**src/rtl/minv_req_collect.sv**
```systemverilog
// Host-side initiator for the modular-inverse engine: loads a 256-bit
// operand word-serially, starts the engine and gathers its result stream.
module minv_req_collect #(
    parameter int WORD_W  = 32,
    parameter int NWORDS  = 8,
    parameter int TIMEOUT = 65535
) (
    input  logic                       clk,
    input  logic                       rst_n,
    input  logic                       req_valid,
    output logic                       req_ready,
    input  logic [WORD_W*NWORDS-1:0]   req_a,
    output logic                       ld_we,
    output logic [$clog2(NWORDS)-1:0]  ld_idx,
    output logic [WORD_W-1:0]          ld_data,
    output logic                       minv_en,
    input  logic                       minv_has_done,
    input  logic                       minv_out_valid,
    input  logic [WORD_W-1:0]          minv_out_data,
    output logic                       minv_out_ready,
    output logic                       rsp_valid,
    input  logic                       rsp_ready,
    output logic [WORD_W*NWORDS-1:0]   rsp_data,
    output logic                       rsp_err
);

    localparam int CW = $clog2(NWORDS);
    localparam logic [CW-1:0] LAST = CW'(NWORDS - 1);
    localparam logic [15:0] TMO_LAST = 16'(TIMEOUT - 1);

    typedef enum logic [2:0] {
        IDLE    = 3'd0,
        LOAD    = 3'd1,
        START   = 3'd2,
        WAIT    = 3'd3,
        COLLECT = 3'd4,
        RESP    = 3'd5
    } state_t;

    state_t                      state_q;
    state_t                      state_d;
    logic [CW-1:0]               cnt_q;
    logic [15:0]                 tmo_q;
    logic [WORD_W*NWORDS-1:0]    a_q;
    logic [WORD_W*NWORDS-1:0]    rsp_data_q;
    logic                        rsp_err_q;
    logic                        run_q;
    logic                        tmo_hit;
    logic                        accept;

    // tmo_q counts WAIT cycles already spent, so a hit closes the last one
    assign tmo_hit = (TIMEOUT != 0) && (tmo_q == TMO_LAST);
    assign accept  = req_valid && req_ready;

    always_ff @(posedge clk or negedge rst_n) begin
        if (!rst_n) begin
            state_q <= IDLE;
        end else begin
            state_q <= state_d;
        end
    end

    always_comb begin
        state_d = state_q;
        unique case (state_q)
            IDLE: begin
                if (accept) state_d = LOAD;
            end
            LOAD: begin
                if (cnt_q == LAST) state_d = START;
            end
            START: begin
                state_d = WAIT;
            end
            WAIT: begin
                if (minv_out_valid) state_d = COLLECT;
                else if (tmo_hit)   state_d = RESP;
            end
            COLLECT: begin
                if (!minv_out_valid || cnt_q == LAST) state_d = RESP;
            end
            RESP: begin
                if (rsp_ready) state_d = IDLE;
            end
            default: state_d = IDLE;
        endcase
    end

    always_comb begin
        req_ready      = 1'b0;
        ld_we          = 1'b0;
        ld_idx         = '0;
        ld_data        = '0;
        minv_en        = 1'b0;
        minv_out_ready = 1'b0;
        rsp_valid      = 1'b0;
        unique case (1'b1)
            state_q == IDLE: begin
                req_ready = run_q & minv_has_done;
            end
            state_q == LOAD: begin
                ld_we   = 1'b1;
                ld_idx  = cnt_q;
                ld_data = a_q[int'(cnt_q)*WORD_W +: WORD_W];
            end
            state_q == START: begin
                minv_en = 1'b1;
            end
            state_q == WAIT: begin
                minv_out_ready = 1'b1;
            end
            state_q == RESP: begin
                rsp_valid = 1'b1;
            end
            default: ;
        endcase
    end

    // run_q keeps req_ready low until the first clocked cycle after reset
    always_ff @(posedge clk or negedge rst_n) begin
        if (!rst_n) begin
            run_q      <= 1'b0;
            cnt_q      <= '0;
            tmo_q      <= '0;
            a_q        <= '0;
            rsp_data_q <= '0;
            rsp_err_q  <= 1'b0;
        end else begin
            run_q <= 1'b1;
            unique case (state_q)
                IDLE: begin
                    if (accept) begin
                        a_q   <= req_a;
                        cnt_q <= '0;
                    end
                end
                LOAD: begin
                    cnt_q <= (cnt_q == LAST) ? '0 : cnt_q + CW'(1);
                end
                START: begin
                    tmo_q <= '0;
                end
                WAIT: begin
                    if (tmo_q != 16'hFFFF) tmo_q <= tmo_q + 16'd1;
                    if (minv_out_valid) begin
                        rsp_data_q[WORD_W-1:0] <= minv_out_data;
                        rsp_err_q              <= 1'b0;
                        cnt_q                  <= CW'(1);
                    end else if (tmo_hit) begin
                        rsp_data_q <= '0;
                        rsp_err_q  <= 1'b1;
                    end
                end
                COLLECT: begin
                    if (minv_out_valid) begin
                        rsp_data_q[int'(cnt_q)*WORD_W +: WORD_W] <= minv_out_data;
                        cnt_q <= (cnt_q == LAST) ? '0 : cnt_q + CW'(1);
                    end else begin
                        rsp_data_q <= '0;
                        rsp_err_q  <= 1'b1;
                        cnt_q      <= '0;
                    end
                end
                RESP: begin
                    if (rsp_ready) begin
                        rsp_err_q  <= 1'b0;
                        rsp_data_q <= '0;
                    end
                end
                default: ;
            endcase
        end
    end

    assign rsp_data = rsp_data_q;
    assign rsp_err  = rsp_err_q;

endmodule
```
**config.mk**
```make
export PLATFORM = ihp-sg13g2
export DESIGN_NAME = minv_req_collect
export DESIGN_NICKNAME = d
export VERILOG_FILES = /design/src/rtl/minv_req_collect.sv
export SDC_FILE = /design/constraint.sdc
export NUM_CORES = 1
export LEC_CHECK = 0
export BUFFER_PORTS_ARGS = -buffer_cell sg13g2_buf_2
export CAP_MARGIN = 20
export CORE_ASPECT_RATIO = 2
export CORE_MARGIN = 20
export CORE_UTILIZATION = 30
export DETAILED_ROUTE_END_ITERATION = 6
export PLACE_DENSITY = 0.53
export SETUP_SLACK_MARGIN = 0.2
export SLEW_MARGIN = 20
export SYNTH_ARGS = -nofsm -noshare
export SYNTH_HDL_FRONTEND = slang
export SYNTH_SLANG_ARGS = --single-unit
export TNS_END_PERCENT = 30
```
**constraint.sdc**
```tcl
create_clock -name clk -period 1.4 [get_ports clk]
set_clock_uncertainty 0.15 [all_clocks]
set_input_delay 0.21 -clock clk [delete_from_list [all_inputs] [get_ports clk]]
set_output_delay 0.21 -clock clk [all_outputs]
set_load 0.02 [all_outputs]
```
**ihp-sg13g2_excerpts/config.mk**
```make
# Excerpt of ihp-sg13g2/config.mk
# The design's config.mk overrides what is set with ?=.
export DONT_USE_CELLS += \
sg13g2_lgcp_1 \
sg13g2_sighold \
sg13g2_slgcp_1 \
sg13g2_dfrbp_2
export IO_PLACER_V ?= Metal2
export IO_PLACER_H ?= Metal3
export CORE_MARGIN ?= 17.5
export PLACE_DENSITY ?= 0.65
export MIN_ROUTING_LAYER    ?= Metal2
export MAX_ROUTING_LAYER    ?= Metal5
```
**ihp-sg13g2_excerpts/tech.lef**
```lef
# Excerpt of ihp-sg13g2/lef/sg13g2_tech.lef
LAYER Metal2
  TYPE ROUTING ;
  DIRECTION VERTICAL ;
  PITCH 0.48 ;
  WIDTH 0.20 ;
END Metal2
LAYER Metal3
  TYPE ROUTING ;
  DIRECTION HORIZONTAL ;
  PITCH 0.42 ;
  WIDTH 0.20 ;
END Metal3
LAYER Metal4
  TYPE ROUTING ;
  DIRECTION VERTICAL ;
  PITCH 0.48 ;
  WIDTH 0.20 ;
END Metal4
LAYER Metal5
  TYPE ROUTING ;
  DIRECTION HORIZONTAL ;
  PITCH 0.42 ;
  WIDTH 0.20 ;
END Metal5
# Excerpt of ihp-sg13g2/lef/sg13g2_stdcell.lef
SITE CoreSite
  CLASS CORE ;
  SIZE 0.48 BY 3.78 ;
END CoreSite
```
**ihp-sg13g2_excerpts/setRC.tcl**
```tcl
# Excerpt of ihp-sg13g2/setRC.tcl
# kohm/um and pF/um, for estimates until the routed wires are extracted.
set_layer_rc -layer Metal2 -resistance 2.53519E-03 -capacitance 1.69121E-04
set_layer_rc -layer Metal3 -resistance 1.54329E-03 -capacitance 1.82832E-04
set_layer_rc -layer Metal4 -resistance 6.31424E-04 -capacitance 1.66454E-04
set_layer_rc -layer Metal5 -resistance 6.84051E-04 -capacitance 8.57431E-05
set_wire_rc -signal -resistance 2.07259E-03 -capacitance 1.73072E-04
set_wire_rc -clock -resistance 2.48603E-03 -capacitance 1.44812E-04
```
**ihp-sg13g2_excerpts/cells.lib**
```liberty
/* Parts of the Liberty data used for synthesis and timing (excerpt, values as in the source).
   Cells: for some kinds of gate, the type with the most instances after synthesis of run 1. Some
   cells of the worst setup path after synthesis of run 1 are included. Some of that path's arcs
   have their delay table, with only the index points near the path's slews and loads. Of an arc's
   conditions, only those that set its delay on the path are kept. Everything else is left out. */
/* ihp-sg13g2/lib/sg13g2_stdcell_typ_1p20V_25C.lib */
library (sg13g2_stdcell_typ_1p20V_25C) {
  delay_model : table_lookup;
  capacitive_load_unit (1,pf);
  leakage_power_unit : "1pW";
  time_unit : "1ns";
  voltage_unit : "1V";
  nom_temperature : 25;
  nom_voltage : 1.2;
  operating_conditions (sg13g2_stdcell_typ_1p20V_25C) {
    process : 1;
    temperature : 25;
    voltage : 1.2;
  }
  lu_table_template (TIMING_DELAY_7x7ds1) {
    variable_1 : input_net_transition;
    variable_2 : total_output_net_capacitance;
  }
  cell (sg13g2_and2_1) {
    area : 9.072;
    pin (X) {
      direction : "output";
      function : "(A*B)";
      timing () {
        related_pin : "B";
        timing_sense : positive_unate;
        timing_type : combinational;
        cell_rise (TIMING_DELAY_7x7ds1) {
          index_1 ("0.0966, 0.174, 0.3294, 0.6408");
          index_2 ("0.001, 0.0234, 0.039");
          values ( \
            "0.101782, 0.171414, 0.21506", \
            "0.12286, 0.19369, 0.237393", \
            "0.153264, 0.226618, 0.270243", \
            "0.194895, 0.275986, 0.319144" \
          );
        }
      }
    }
    pin (A) {
      direction : "input";
      capacitance : 0.00254256;
    }
    pin (B) {
      direction : "input";
      capacitance : 0.00253612;
    }
  }
  cell (sg13g2_buf_4) {
    area : 14.5152;
    pin (X) {
      direction : "output";
      function : "A";
      timing () {
        related_pin : "A";
        timing_sense : positive_unate;
        timing_type : combinational;
        cell_fall (TIMING_DELAY_7x7ds1) {
          index_1 ("0.0186, 0.0966");
          index_2 ("0.001, 0.0936");
          values ( \
            "0.0624446, 0.126646", \
            "0.0998451, 0.165055" \
          );
        }
      }
    }
    pin (A) {
      direction : "input";
      capacitance : 0.00370215;
    }
  }
  cell (sg13g2_dfrbpq_1) {
    area : 48.9888;
    cell_leakage_power : 510.516;
    pin (Q) {
      direction : "output";
      function : "IQ";
      timing () {
        related_pin : "CLK";
        timing_sense : non_unate;
        timing_type : rising_edge;
        cell_fall (TIMING_DELAY_7x7ds1) {
          index_1 ("0.0186, 0.0966");
          index_2 ("0.001, 0.0234, 0.039");
          values ( \
            "0.154285, 0.209118, 0.243731", \
            "0.191894, 0.246853, 0.281603" \
          );
        }
      }
    }
    pin (CLK) {
      direction : "input";
      capacitance : 0.00276968;
    }
    pin (D) {
      direction : "input";
      capacitance : 0.00141962;
    }
    pin (RESET_B) {
      direction : "input";
      capacitance : 0.00508666;
    }
    ff (IQ,IQN) {
      clear : "RESET_B'";
      clocked_on : "CLK";
      next_state : "D";
    }
  }
  cell (sg13g2_mux2_1) {
    area : 18.144;
    cell_leakage_power : 246.339;
    pin (X) {
      direction : "output";
      function : "(!S*A0)+(S*A1)";
      timing () {
        related_pin : "S";
        timing_sense : negative_unate;
        timing_type : combinational;
        when : "(A0 * !A1)";
        cell_fall (TIMING_DELAY_7x7ds1) {
          index_1 ("0.0186, 0.0966");
          index_2 ("0.001, 0.0234");
          values ( \
            "0.138607, 0.204684", \
            "0.171992, 0.237997" \
          );
        }
      }
    }
    pin (A0) {
      direction : "input";
      capacitance : 0.00278055;
    }
    pin (A1) {
      direction : "input";
      capacitance : 0.00288461;
    }
    pin (S) {
      direction : "input";
      capacitance : 0.00505031;
    }
  }
  cell (sg13g2_nand2_1) {
    area : 7.2576;
    cell_leakage_power : 81.2456;
    pin (Y) {
      direction : "output";
      function : "!(A*B)";
    }
    pin (A) {
      direction : "input";
      capacitance : 0.00288593;
    }
    pin (B) {
      direction : "input";
      capacitance : 0.00297812;
    }
  }
  cell (sg13g2_nor2_1) {
    area : 7.2576;
    pin (Y) {
      direction : "output";
      function : "!(A+B)";
      timing () {
        related_pin : "A";
        timing_sense : negative_unate;
        timing_type : combinational;
        cell_rise (TIMING_DELAY_7x7ds1) {
          index_1 ("0.0186, 0.0966");
          index_2 ("0.001, 0.0234, 0.039");
          values ( \
            "0.0419479, 0.172917, 0.262696", \
            "0.0656106, 0.20404, 0.294121" \
          );
        }
      }
    }
    pin (A) {
      direction : "input";
      capacitance : 0.00304068;
    }
    pin (B) {
      direction : "input";
      capacitance : 0.00291906;
    }
  }
}
```
* Yosys cells after proc, flatten, opt, wreduce, memory -nomap -nowiden
Cells that the tools add are included.
** Operators by class
- Equal/unequal tests :: 18
- Muxes and demuxes :: 33
- Bitwise operators :: 1
- Shift operators :: 3
- Reduce and logical (&&, ||, !) cells :: 14
- Add/sub/neg operators :: 3
** Operators with widths (number)
- 256-bit two-way mux :: 3
- 256-bit case mux with 3 select lines :: 1
- 256-bit bitwise mux :: 1
- 32-bit by 33-bit variable shift with 256-bit output (first input constant) :: 1
- 256-bit by 9-bit indexed part select with 32-bit output :: 1
- 32-bit by 33-bit indexed part select with 256-bit output :: 1
- 224-bit two-way mux :: 1
- 32-bit two-way mux :: 2
- 3-bit two-way mux :: 11
- 8-bit negation with 33-bit output :: 1
- 16-bit case mux with 2 select lines :: 1
- 3-bit case mux with 6 select lines :: 1
- 16-bit by 1-bit adder with 16-bit output (second input constant) :: 1
- 16-bit equality test (second input constant) :: 1
- 16-bit two-way mux :: 1
- 16-bit inequality test (second input constant) :: 1
- 2-bit inequality test (second input constant) :: 8
- 3-bit case mux with 4 select lines :: 1
- 3-bit equality test (second input constant) :: 3
- 1-bit two-way mux :: 9
- 4-bit AND reduction :: 2
- 3-bit by 2-bit equality test with 1-bit output (second input constant) :: 2
- 3-bit AND reduction :: 2
- 5-bit AND reduction :: 1
- 14 further kinds :: 15
** Storage, ports and cells
- Bits of input ports :: 294
- Register bits after elaboration :: 536
- Output and inout bits :: 297

* Depth between registers and ports, before layout
Gate-level depths: netlist of run 1.
- Depth in word-level cells :: 5
- Mapped depth :: 10
- Mapped depth without buffers :: 6

* Worst setup path before layout of run 1
Ideal clock, no wire load.
- Path type :: register to register
- Start :: register state_q[0]
- End :: register a_q[100]
- Required time :: 1128 ps
- Setup slack :: -31 ps
- Setup time :: 122 ps
- Arrival :: 1160 ps
- Stages on the path, launching flop included :: 10
- Path through :: dfrbpq_1 buf_4 nor2_1 nand2_1 nor2_1 and2_1 buf_8 buf_8 buf_8 mux2_1
** On the way
- Cells in the longest elaborated chain, start to end :: 4
** RTL lines
- start, declared :: RTL line 40 : state_t state_q;
- start signal, assigned :: RTL line 59 : state_q <= state_d;
- 3-bit logical NOT :: RTL line 98 : state_q == IDLE: begin
- 1-bit two-way mux :: RTL line 97 : unique case (1'b1)
- via req_ready :: RTL line 11 : output logic req_ready,
- 1-bit logical AND :: RTL line 53 : assign accept = req_valid && req_ready;
- 2-bit AND reduction (no source line)
- end signal, assigned :: RTL line 133 : a_q <= req_a;
- end, declared :: RTL line 44 : logic [WORD_W*NWORDS-1:0] a_q;
The timed path passes the listed nets, and every way through them passes these cells.
A chain may end at the register's enable or synchronous reset.

* Final worst setup path of run 1
- Start :: register cnt_q[0]
- End :: output port ld_data[15]
** On the way
- Cells in the longest elaborated chain, start to end :: 2
** RTL lines
- start, declared :: RTL line 42 : logic [CW-1:0] cnt_q;
- start signal, assigned :: RTL line 138 : cnt_q <= (cnt_q == LAST) ? '0 : cnt_q + CW'(1);
- start signal, assigned :: RTL line 157 : cnt_q <= (cnt_q == LAST) ? '0 : cnt_q + CW'(1);
- 256-bit by 9-bit indexed part select with 32-bit output :: RTL line 104 : ld_data = a_q[int'(cnt_q)*WORD_W +: WORD_W];
- 32-bit two-way mux :: RTL line 97
- end, declared :: RTL line 15 : output logic [WORD_W-1:0] ld_data,
No other way between the ends.

* Cells and area after synthesis of run 1, for the excerpt's cell types
** Instances and area
- dfrbpq_1 :: number 536, total area 26258.0 sq um
- nand2_1 :: number 281, total area 2039.4 sq um
- mux2_1 :: number 256, total area 4644.9 sq um
- buf_4 :: number 49, total area 711.2 sq um
- and2_1 :: number 37, total area 335.7 sq um
- nor2_1 :: number 24, total area 174.2 sq um
- types not in the excerpt (32) :: number 888, total area 10695.8 sq um
- total :: number 2071, total area 44859.1 sq um

* Slew, load and delay along the worst setup path after synthesis of run 1
Ideal clock, no wire load.
** Launch
- Path type :: register to register
- Launch clock arrival :: 0.0000 ns
** Arcs
- dfrbpq_1 :: timing arc CLK -> Q, edges rise -> fall, input slew 0.0000 ns, load 0.0062 pF, arc delay 0.1580 ns
- buf_4 :: timing arc A -> X, edges fall -> fall, input slew 0.0294 ns, load 0.0349 pF, arc delay 0.0912 ns
- nor2_1 :: timing arc A -> Y, edges fall -> rise, input slew 0.0413 ns, load 0.0093 pF, arc delay 0.0979 ns
- nand2_1 :: timing arc B -> Y, edges rise -> fall, input slew 0.0960 ns, load 0.0028 pF, arc delay 0.0682 ns
- nor2_1 :: timing arc B -> Y, edges fall -> rise, input slew 0.0375 ns, load 0.0226 pF, arc delay 0.1715 ns
- and2_1 :: timing arc B -> X, edges rise -> rise, input slew 0.2012 ns, load 0.0087 pF, arc delay 0.1527 ns
- buf_8 :: timing arc A -> X, edges rise -> rise, input slew 0.0522 ns, load 0.0454 pF, arc delay 0.0897 ns
- buf_8 :: timing arc A -> X, edges rise -> rise, input slew 0.0372 ns, load 0.0697 pF, arc delay 0.0918 ns
- buf_8 :: timing arc A -> X, edges rise -> rise, input slew 0.0482 ns, load 0.0510 pF, arc delay 0.0899 ns
- mux2_1 :: timing arc S -> X, edges rise -> fall, input slew 0.0397 ns, load 0.0014 pF, arc delay 0.1489 ns
** End of the path
- Arrival :: 1.1598 ns
- Required time :: 1.1284 ns
- Setup slack :: -0.0315 ns

==> results by group, run 1 <==
Outcome
  – Outcome: complete, but fails checks
  – Failing checks: max-fanout violations, negative setup slack

STA
  – Final Cycle Share: 128.9%
  – Max transition margin: 88.23%
  – Max-slew violations: 0
  – RSZ-0062 raised after global routing: true
  – Final worst setup slack: -404.1 ps
  – Final min period: 1804 ps
  – F_max: 0.5543 GHz
  – Final hold viol count: 0
  – Hold slack: ~110 ps
  – Worst-margin pin slew: slightly below 300 ps
  – # setup viols final: roughly 330
  – Max-fanout violation count: 1

Place
  – Final HPWL DP: 108.0 mm
  – Cells after DPL: ~2900
  – GP Congestion: between 0.6 and 0.7
  – Input/output buffers: 590
  – Pre-CTS setup slack: -248.9 ps
  – Placed instance area: roughly 53000 um^2

Yosys
  – Compound-Gate Fraction of Synth Area: under 10%
  – Count of cell types in the netlist: 38
  – Combinational family with the most area after synthesis: multiplexers
  – Post-Syn Instances: 2071
  – Multiplexer area fraction after synthesis: roughly 16%
  – Most used flip-flop cell after synthesis: dfrbpq_1
  – Simple-gate portion of the synthesized area: 7.790%
  – Seq/Total Area, Yosys: between 50 and 60%
  – Mean post-synth cell area: ~22 um^2
  – FF+latch count, synth: 536
  – XOR/XNOR Fraction of Synth Area: 0.1294%
  – Syn Nets: around 2400
  – Mapped Area: 44860 um^2
  – Ys Warns: 1

Detailed routing
  – WL Metal3: 60.17 mm
  – Metal2 Wirelength: between 70 and 80 mm
  – Post-route DRC: 0
  – Per-cell routed wire length: between 40 and 50 um
  – Router iterations before antenna repair: 4
  – Post-route ant nets: 0
  – Detailed router's first-iteration violation count: 1170
  – Vias per cell: 6.049
  – Vias: a little over 20000
  – DRT Wirelength: roughly 140 mm
  – Metal4 WL: 3.163 mm
  – Top Layer Used: Metal5

Setup path
  – CP max stage cell: mux4_1
  – Critical path's largest stage delay: roughly 300 ps
  – Worst EP required: ~1000 ps
  – CP Capture Type: output pin
  – Crit path kind: reg2out
  – CP Max Fanout: 8
  – Crit path max-delay family: buffers and inverters
  – CP most frequent cell: buf_16
  – Crit path launch type: flop
  – Critical path buffers and inverters: 4
  – Worst EP arrival: roughly 1400 ps
  – Worst path cell trace: buf_16 > buf_16 > buf_4 > mux4_1 > nand2_1 > a21oi_2 > buf_2

Clock network
  – Cts bufs inserted: 84
  – CTS clock-pin slew for the worst setup and hold paths: ~30 ps
  – Longest Clk Path Bufs: 3
  – # clock sinks: 536
  – Clock Latency Late Sink: roughly 340 ps
  – CTS tree: done
  – Root buf cell: buf_16
  – CTS H-Tree Depth: 4

Finish
  – Layout cell share with drive strength beyond 1: between 30% and 40%
  – Fill cells: about 8300
  – Commonest cells after routing, fill and taps aside: buf_2 (654), dfrbpq_1 (527), dlygate4sd3_1 (291)
  – Layout Area Growth over Synthesis: 45.74%
  – Final Net Count: between 3000 and 4000
  – Leading cell type in the layout, fill and taps excluded: buf_2
  – Final non-filler cell total: roughly 3300
  – Final instance area: approximately 65000 um^2

Power
  – Total power: roughly 63 mW
  – Peak VDD IR: 30290 uV
  – Clock power share: between 20% and 30%
  – Sw frac: a little under a quarter
  – Reg power frac: ~46%
  – Psw: 15.21 mW
  – Logic pwr share: about 30%
  – Static Leak: between 5000 and 6000 nW
  – Internal power: between 40 and 50 mW
  – Power Density: 970.5 nW/um^2

Floorplanning
  – # IOs: just under 600
  – Die width: approximately 310 um
  – Row cnt: around 140
  – Die ar.: 183900 um^2
  – Die height: slightly below 600 um
  – Initial Utilization: slightly above 30%
  – Tap Count: 0
  – CORE AREA: around 150000 um^2

Global routing
  – Initial antenna violation count: 2
  – Largest net degree at the start of global routing: 17
  – Vias in the first global route: about 21000
  – Total grt overflow: 0
  – Total track usage: 9.408%
  – First-pass GRT wire length: 189.3 mm

Hold path
  – Hold crit path type: in2reg

Flow run
  – Max Cap Viol: 0
[worst register-to-register path, stage delays in order, from the launching register on]
cell and delay [ps]:
dfrbpq_1 180, nand4_1 120, buf_2 110, nor4_2 140, nand3_1 160, buf_4 140, a21oi_2 140, buf_8 140
buf_8 80, buf_16 70, o21ai_1 50
[synthesized netlist by cell type, types with 24 or more instances]
cell / instances / area (um^2)
inv_1: 237 / 1290
nor2_1: 24 / 174.2
buf_2: 31 / 281.2
and2_1: 37 / 335.7
mux4_1: 64 / 2439
buf_8: 70 / 1651
mux2_1: 256 / 4645
a21oi_1: 50 / 453.6
nand2b_1: 37 / 335.7
dfrbpq_1: 536 / 26260
buf_4: 49 / 711.2
buf_1: 27 / 196.0
o21ai_1: 252 / 2286
a21o_1: 40 / 508.0
nand2_1: 281 / 2039
[worst paths after layout]
path	depth (start not counted)	from	to	slack, ps
min reg2reg	2	rsp_data[200]	rsp_data[200]	140
max in group asynchronous	5	rst_n	a_q[75]	260
max reg2reg	10	tmo_q[15]	rsp_data[211]	-190
max	7	cnt_q[0]	ld_data[15]	-400
min in group asynchronous	2	rst_n	a_q[86]	250
min	5	rsp_ready	state_q[0]	110
[per-layer routing]
layer | vias up | global-route usage (%)
Metal2 | 9818 | 23.80
Metal1 | 9900 | -
Metal4 | 4 | 0.1743
Metal5 | - | 0.04835
Metal3 | 450 | 14.52
[power by group through the flow]
stage / sequential [mW] / clock, mW / combinational [mW]
after floorplan: 29.2 / 0 / 8.75
after global placement: 29.2 / 0 / 15.2
after detailed placement: 29.3 / 0 / 15.4
after CTS: 29.2 / 15.1 / 18.1
after global routing: 29.6 / 15.7 / 20.2
final: 29.2 / 15.1 / 19.2
[state kept, by name (all words and copies together) (netlist names)]
register	cells
a_q	256
rsp_data	256
tmo_q	16
cnt_q	3
state_q	3
rsp_err	1
run_q	1
[kinds of logic after synthesis]
logic type / Yosys count
multiplexers: 320
AND/OR/NAND/NOR: 434
flip-flops: 536
XOR/XNOR: 4
AO/OA/AOI/OAI: 351
other: 1
buffers and inverters: 425
[stage by stage]
stage	util, %	TNS [ps]
after detailed placement	35.85	-78790
after global routing	44.28	-85150
after floorplan	-	-145.2
after global placement	35.81	-80070
after CTS	43.40	-52450
final	44.28	-37230
[cell type report]
type                       count  area (um^2)  share of cell area [%]
timing repair buffer        1353        19030                   29.10
clock buffer                  97         4400                   6.730
inverter                     238         1314                   2.009
antenna                        1        5.443                0.008326
multi-input combinational   1109        14350                   21.95
sequential                   536        26270                   40.19
tie                            1        7.258                 0.01110
[timing repair]
item,in CTS,in global routing
setup endpoints to repair,574,614
pin swaps,66,38
hold buffers,291,0
gates resized for setup,203,129
hold endpoints to repair,504,0
setup buffers,42,26
gates cloned,0,0
Note: power is estimated with default switching activity, not from simulation.
==> inputs of run 2 (changes only) <==
BUFFER_PORTS_ARGS = default   (was -buffer_cell sg13g2_buf_2)
DONT_BUFFER_PORTS = 1   (was default)
HOLD_SLACK_MARGIN = 0.03   (was default)
PLACE_DENSITY = 0.46   (was 0.53)
==> run 2 against run 1 <==
The flow still finishes with violations (max-fanout violations, negative setup slack). First-iteration DRC count fell by 7.8%. Final cell count fell by 16%. Combinational power fell by 9.9%. Maximum frequency fell by 1.4%. Global-route usage fell by 0.51 points. Count of clock-buffer cells in the layout rose by 1. Highest routed layer unchanged. Largest power group unchanged.
==> results by group, run 2 (synthesis gave the netlist of run 1 again) <==
Floorplanning
  – Row cnt: 143
  – Die width: around 310 um
  – # IOs: approximately 590
  – CORE AREA: roughly 150000 um^2
  – Initial Utilization: a little under a third
  – Die ar.: 183900 um^2
  – Tap Count: 0
  – Die height: roughly 600 um

Global routing
  – Total track usage: between 8 and 9%
  – Largest net degree at the start of global routing: 17
  – Total grt overflow: 0
  – Vias in the first global route: 18689
  – First-pass GRT wire length: approximately 180 mm
  – Initial antenna violation count: 2

STA
  – # setup viols final: 430
  – Final min period: about 1800 ps
  – Sum Neg Setup Slack: -63790 ps
  – Final hold viol count: 0
  – RSZ-0062 raised after global routing: true
  – Max-fanout violation count: 1
  – F_max: about 0.55 GHz
  – Final Cycle Share: 130.7%
  – Worst-margin pin slew: 425.4 ps
  – Max-slew violations: 0
  – Max transition margin: about 83%
  – Final worst setup slack: -430.4 ps

Power
  – Power Density: between 1000 and 1500 nW/um^2
  – Static Leak: 6062 nW
  – Sw frac: a little under a quarter
  – Logic pwr share: between 20% and 30%
  – Clock power share: about a quarter
  – Reg power frac: about half
  – Psw: about 15 mW
  – Peak VDD IR: 12460 uV
  – Internal power: roughly 48 mW

Hold path
  – Hold crit path type: in2async

Setup path
  – CP max stage cell: dfrbpq_2
  – Crit path launch type: flop
  – CP most frequent cell: buf_1
  – Worst path cell trace: nor2b_2 > buf_1 > buf_2 > buf_2 > buf_1 > buf_1 > buf_1 > buf_1 > buf_1 > buf_1 > nand3_1 > a21oi_2 > nor3_2 > buf_8 > buf_16 > o21ai_1
  – CP Max Fanout: 7
  – CP Capture Type: flop
  – Worst EP required: between 1000 and 1500 ps
  – Critical path's largest stage delay: approximately 200 ps
  – R2R setup slack: -430 ps
  – Crit path kind: reg2reg
  – Worst EP arrival: between 1500 and 2000 ps

Clock network
  – Longest Clk Path Bufs: 3
  – CTS H-Tree Depth: 4
  – # clock sinks: 536
  – Cts bufs inserted: 85
  – CTS tree: done
  – Root buf cell: buf_16
  – Clock Latency Late Sink: between 300 and 400 ps
  – CTS clock-pin slew for the worst setup and hold paths: about 30 ps

Detailed routing
  – Detailed router's first-iteration violation count: between 1000 and 1500
  – Vias per cell: roughly 6.5
  – Post-route ant nets: 0
  – Router iterations before antenna repair: 5
  – Vias: 18031
  – Per-cell routed wire length: between 40 and 50 um
  – Post-route DRC: 0
  – DRT Wirelength: approximately 130 mm

Place
  – Input/output buffers: 0
  – GP Congestion: between 0.6 and 0.7
  – Placed instance area: around 47000 um^2
  – Final HPWL DP: just over 100 mm

Finish
  – Final Net Count: 3075
  – Layout Area Growth over Synthesis: 35.62%
  – Area of the multi-input gates: 14680 um^2
  – Commonest cells after routing, fill and taps aside: dfrbpq_1 (530), dlygate4sd3_1 (294), mux2_1 (256)
  – Final instance area: 60840 um^2
  – Fill cells: around 8500
  – Layout cell share with drive strength beyond 1: 21.51%
  – Leading cell type in the layout, fill and taps excluded: dfrbpq_1
  – Register area: 26270 um^2

Outcome
  – Failing checks: max-fanout violations, negative setup slack
  – Outcome: complete, but fails checks

Flow run
  – Max Cap Viol: 0
-- run 2: cell count changes in the layout (fill, tap and decap cells not counted), moves of 5 or more --
| cell | delta |
|---|---|
| nand2_2 | +68 |
| buf_1 | +72 |
| nor2_1 | -5 |
| buf_16 | +22 |
| buf_2 | -578 |
| nor2_2 | +5 |
| buf_8 | -36 |
| buf_4 | -25 |
| nand2_1 | -68 |
-- run 2: stage by stage --
stage	worst slack, ps	std cells	power, mW	hold WS (ps)	util, %
finish	-430.4	2795	62.71	127.8	41.21
global route	-567.7	2795	64.80	61.90	41.21
detailed placement	-363.9	2314	43.57	159.1	31.92
floorplan	-1.784	2071	37.95	128.7	-
global placement	-327.9	2314	43.43	158.4	31.92
CTS	-512.5	2767	61.29	48.07	39.85
-- run 2: worst max-delay path, delay by kind of cell (launching register included) --
| family | cells | cell delay, ps |
|---|---|---|
| and+or+nand+nor | 3 | 280 |
| AOI/OAI and AO/OA | 2 | 200 |
| buffers and inverters | 11 | 850 |
| DFF | 1 | 200 |
-- run 2: path summary, 6_finish.rpt --
check	start	to	cells after the start
max	state_q[0]	rsp_data[14]	16
min	rst_n	rsp_data[165]	3
max reg2reg	state_q[0]	rsp_data[14]	16
min reg2reg	a_q[253]	a_q[253]	1
max in group asynchronous	rst_n	a_q[26]	5
min in group clk	a_q[253]	a_q[253]	1
-- run 2: cell type report --
| cell class | instances | share of cell area, % |
|---|---|---|
| Antenna cell | 1 | 0.008947 |
| Clock buffer | 98 | 7.307 |
| Clock inverter | 2 | 0.01789 |
| Inverter | 238 | 2.177 |
| Multi-Input combinational cell | 1109 | 24.13 |
| Sequential cell | 536 | 43.18 |
| Tie cell | 1 | 0.01193 |
| Timing Repair Buffer | 810 | 23.17 |
-- run 2: routing by layer --
metal / part of all wire [%] / vias up / wire length [um] / track usage, %
Metal1: - / 8821 / - / -
Metal2: 55 / 8835 / 71170 / 22.94
Metal3: 43 / 371 / 55270 / 13.35
Metal4: 2.4 / 4 / 3099 / 0.2775
Metal5: 0.025 / - / 33 / 0
-- run 2: power by group through the flow --
stage | clock [mW] | combinational [mW] | sequential [mW]
floorplan | 0 | 8.75 | 29.2
global placement | 0 | 13.0 | 30.4
detailed placement | 0 | 13.2 | 30.4
CTS | 15.3 | 15.7 | 30.3
global route | 15.8 | 18.3 | 30.6
finish | 15.1 | 17.3 | 30.2
-- run 2: timing repair --
item / 4_1_cts / 5_1_grt
gates resized for setup: 252 / 213
pin swaps: 82 / 55
hold endpoints to repair: 522 / 0
setup buffers: 59 / 27
hold buffers: 294 / 0
endpoints found under the setup margin: 575 / 575
==> inputs of run 3 (changes only) <==
ABC_CLOCK_PERIOD_IN_PS = 1400   (was default)
CORE_UTILIZATION = 35   (was 30)
PLACE_DENSITY = 0.52   (was 0.46)
==> run 3 against run 2 <==
Register-to-register slack better by 270 ps. Via count up 0.41%. First-iteration DRC count rose by 0.65%. Critical path type is now reg2out. The flow still finishes with violations (max-fanout violations, negative setup slack). Count of clock-buffer cells in the layout is 1 lower. Largest power group unchanged. Sequential power barely moved.
==> results by group, run 3 (synthesis gave the netlist of run 1 again) <==
Outcome
  – Outcome: complete, but fails checks
  – Failing checks: max-fanout violations, negative setup slack

Clock network
  – CTS tree: done
  – Root buf cell: buf_16
  – Clock Latency Late Sink: between 300 and 400 ps
  – # clock sinks: approximately 540
  – CTS H-Tree Depth: 4
  – CTS clock-pin slew for the worst setup and hold paths: roughly 30 ps
  – Longest Clk Path Bufs: 3
  – Cts bufs inserted: 84

Floorplanning
  – Row cnt: around 130
  – Die ar.: ~160000 um^2
  – Tap Count: 0
  – # IOs: between 500 and 600
  – Initial Utilization: between 30% and 40%
  – CORE AREA: about 130000 um^2
  – Die height: around 550 um
  – Die width: 293.2 um

Hold path
  – Hold crit path type: in2async

Setup path
  – Worst EP required: 1040 ps
  – Worst EP arrival: ~1400 ps
  – Reg2reg start: cnt_q[0]
  – Crit path launch type: flop
  – CP Max Fanout: 6
  – Crit path kind: reg2out
  – R2R setup slack: -160 ps
  – Worst Reg2Reg Path Length in Cells: 10
  – CP Capture Type: output pin
  – Worst R2R End: rsp_data[232]

Place
  – Final HPWL DP: ~92 mm
  – GP Congestion: roughly 0.61
  – Placed instance area: approximately 46000 um^2
  – Pre-CTS setup slack: -769.2 ps
  – Input/output buffers: 0

Finish
  – Commonest cells after routing, fill and taps aside: dfrbpq_1 (530), dlygate4sd3_1 (292), mux2_1 (256)
  – Final Net Count: 3061
  – Final instance area: 59230 um^2
  – Layout cell share with drive strength beyond 1: between 10% and 20%
  – Layout Area Growth over Synthesis: 32.05%
  – Leading cell type in the layout, fill and taps excluded: dfrbpq_1
  – Fill cells: just under 7000

Detailed routing
  – Vias per cell: about 6.5
  – Per-cell routed wire length: 45.87 um
  – Post-route ant nets: 0
  – DRT Wirelength: around 130 mm
  – Post-route DRC: 0
  – Router iterations before antenna repair: 5
  – Detailed router's first-iteration violation count: 1086
  – Vias: ~18000

STA
  – Max-slew violations: 0
  – Max transition margin: a little over four fifths
  – Max-fanout violation count: 1
  – F_max: between 0.5 and 0.6 GHz
  – Final min period: 1758 ps
  – RSZ-0062 raised after global routing: true
  – # setup viols final: 465
  – Final worst setup slack: -357.9 ps
  – Worst-margin pin slew: approximately 380 ps
  – Final Cycle Share: 125.6%
  – Final hold viol count: 0

Power
  – Power Density: between 1000 and 1500 nW/um^2
  – Reg power frac: between 40% and 50%
  – Static Leak: between 4000 and 5000 nW
  – Clock power share: approximately a quarter
  – Sw frac: roughly a quarter
  – Logic pwr share: 26.9%
  – Peak VDD IR: 22250 uV
  – Internal power: 47.04 mW
  – Psw: approximately 15 mW

Global routing
  – First-pass GRT wire length: ~170 mm
  – Largest net degree at the start of global routing: between 100 and 150
  – Initial antenna violation count: 3
  – Total grt overflow: 0
  – Vias in the first global route: between 15000 and 20000
  – Total track usage: under 10%

Flow run
  – Max Cap Viol: 0
## run 3: how the worst max path moves through the flow
stage	startpoint	to	slack (ps)	cells past startpoint
6_report	cnt_q[0]	ld_data[25]	-360	6
5_1_grt	cnt_q[0]	ld_data[22]	-490	7
4_1_cts	cnt_q[0]	ld_data[22]	-430	7
3_5_place_dp	rst_n	rsp_data[138]	-770	1
3_3_place_gp	rst_n	rsp_data[71]	-600	0
2_1_floorplan	tmo_q[13]	rsp_data[130]	-2	9
## run 3: routing by layer
| layer | vias to the layer above | track usage [%] | wire [um] |
|---|---|---|---|
| Metal5 | - | 0 | 77 |
| Metal4 | 9 | 0.2499 | 3931 |
| Metal3 | 464 | 15.23 | 56480 |
| Metal2 | 8863 | 24.99 | 66990 |
| Metal1 | 8769 | - | - |
## run 3: what timing repair did
| item | in CTS | in global routing |
|---|---|---|
| setup buffers | 30 | 35 |
| gates resized for setup | 180 | 125 |
| endpoints found under the setup margin | 958 | 664 |
| hold buffers | 292 | 0 |
| cloned | 3 | 0 |
| endpoints found under the hold margin | 528 | 0 |
| pin swaps | 31 | 34 |
## run 3: area by class of cell
| class | instances | area, um^2 | share of cell area (%) |
|---|---|---|---|
| Sequential cell | 536 | 26270 | 44.35 |
| Tie cell | 1 | 7.258 | 0.01225 |
| Clock buffer | 97 | 4400 | 7.428 |
| Inverter | 238 | 1306 | 2.205 |
| Multi-Input combinational cell | 1109 | 14340 | 24.21 |
| Timing Repair Buffer | 797 | 12900 | 21.78 |
| Antenna cell | 1 | 5.443 | 0.009189 |
## run 3: through the flow
step	power, mW	hold WS, ps	instances	util (%)	setup TNS [ps]
2_1_floorplan	37.95	128.7	2071	-	-145.2
3_3_place_gp	42.98	157.8	2220	36.35	-146050
3_5_place_dp	43.42	160.2	2225	36.41	-258560
4_1_cts	60.52	31.87	2647	44.94	-36810
5_1_grt	63.78	51.34	2779	46.58	-82600
6_report	61.78	71.67	2779	46.58	-35450
## run 3: worst max-delay path: stages (launching register included)
cell and delay, ps:
dfrbpq_2 230, buf_8 120, buf_4 130, mux4_1 270, nand2b_1 110, a21oi_2 100, buf_8 90
## run 3: power by group through the flow
stage / logic (mW) / clock network, mW / registers, mW
floorplan: 8.75 / 0 / 29.2
global placement: 12.8 / 0 / 30.2
detailed placement: 13.1 / 0 / 30.3
CTS: 15.3 / 15.1 / 30.1
global route: 17.6 / 15.7 / 30.5
finish: 16.6 / 15.0 / 30.1
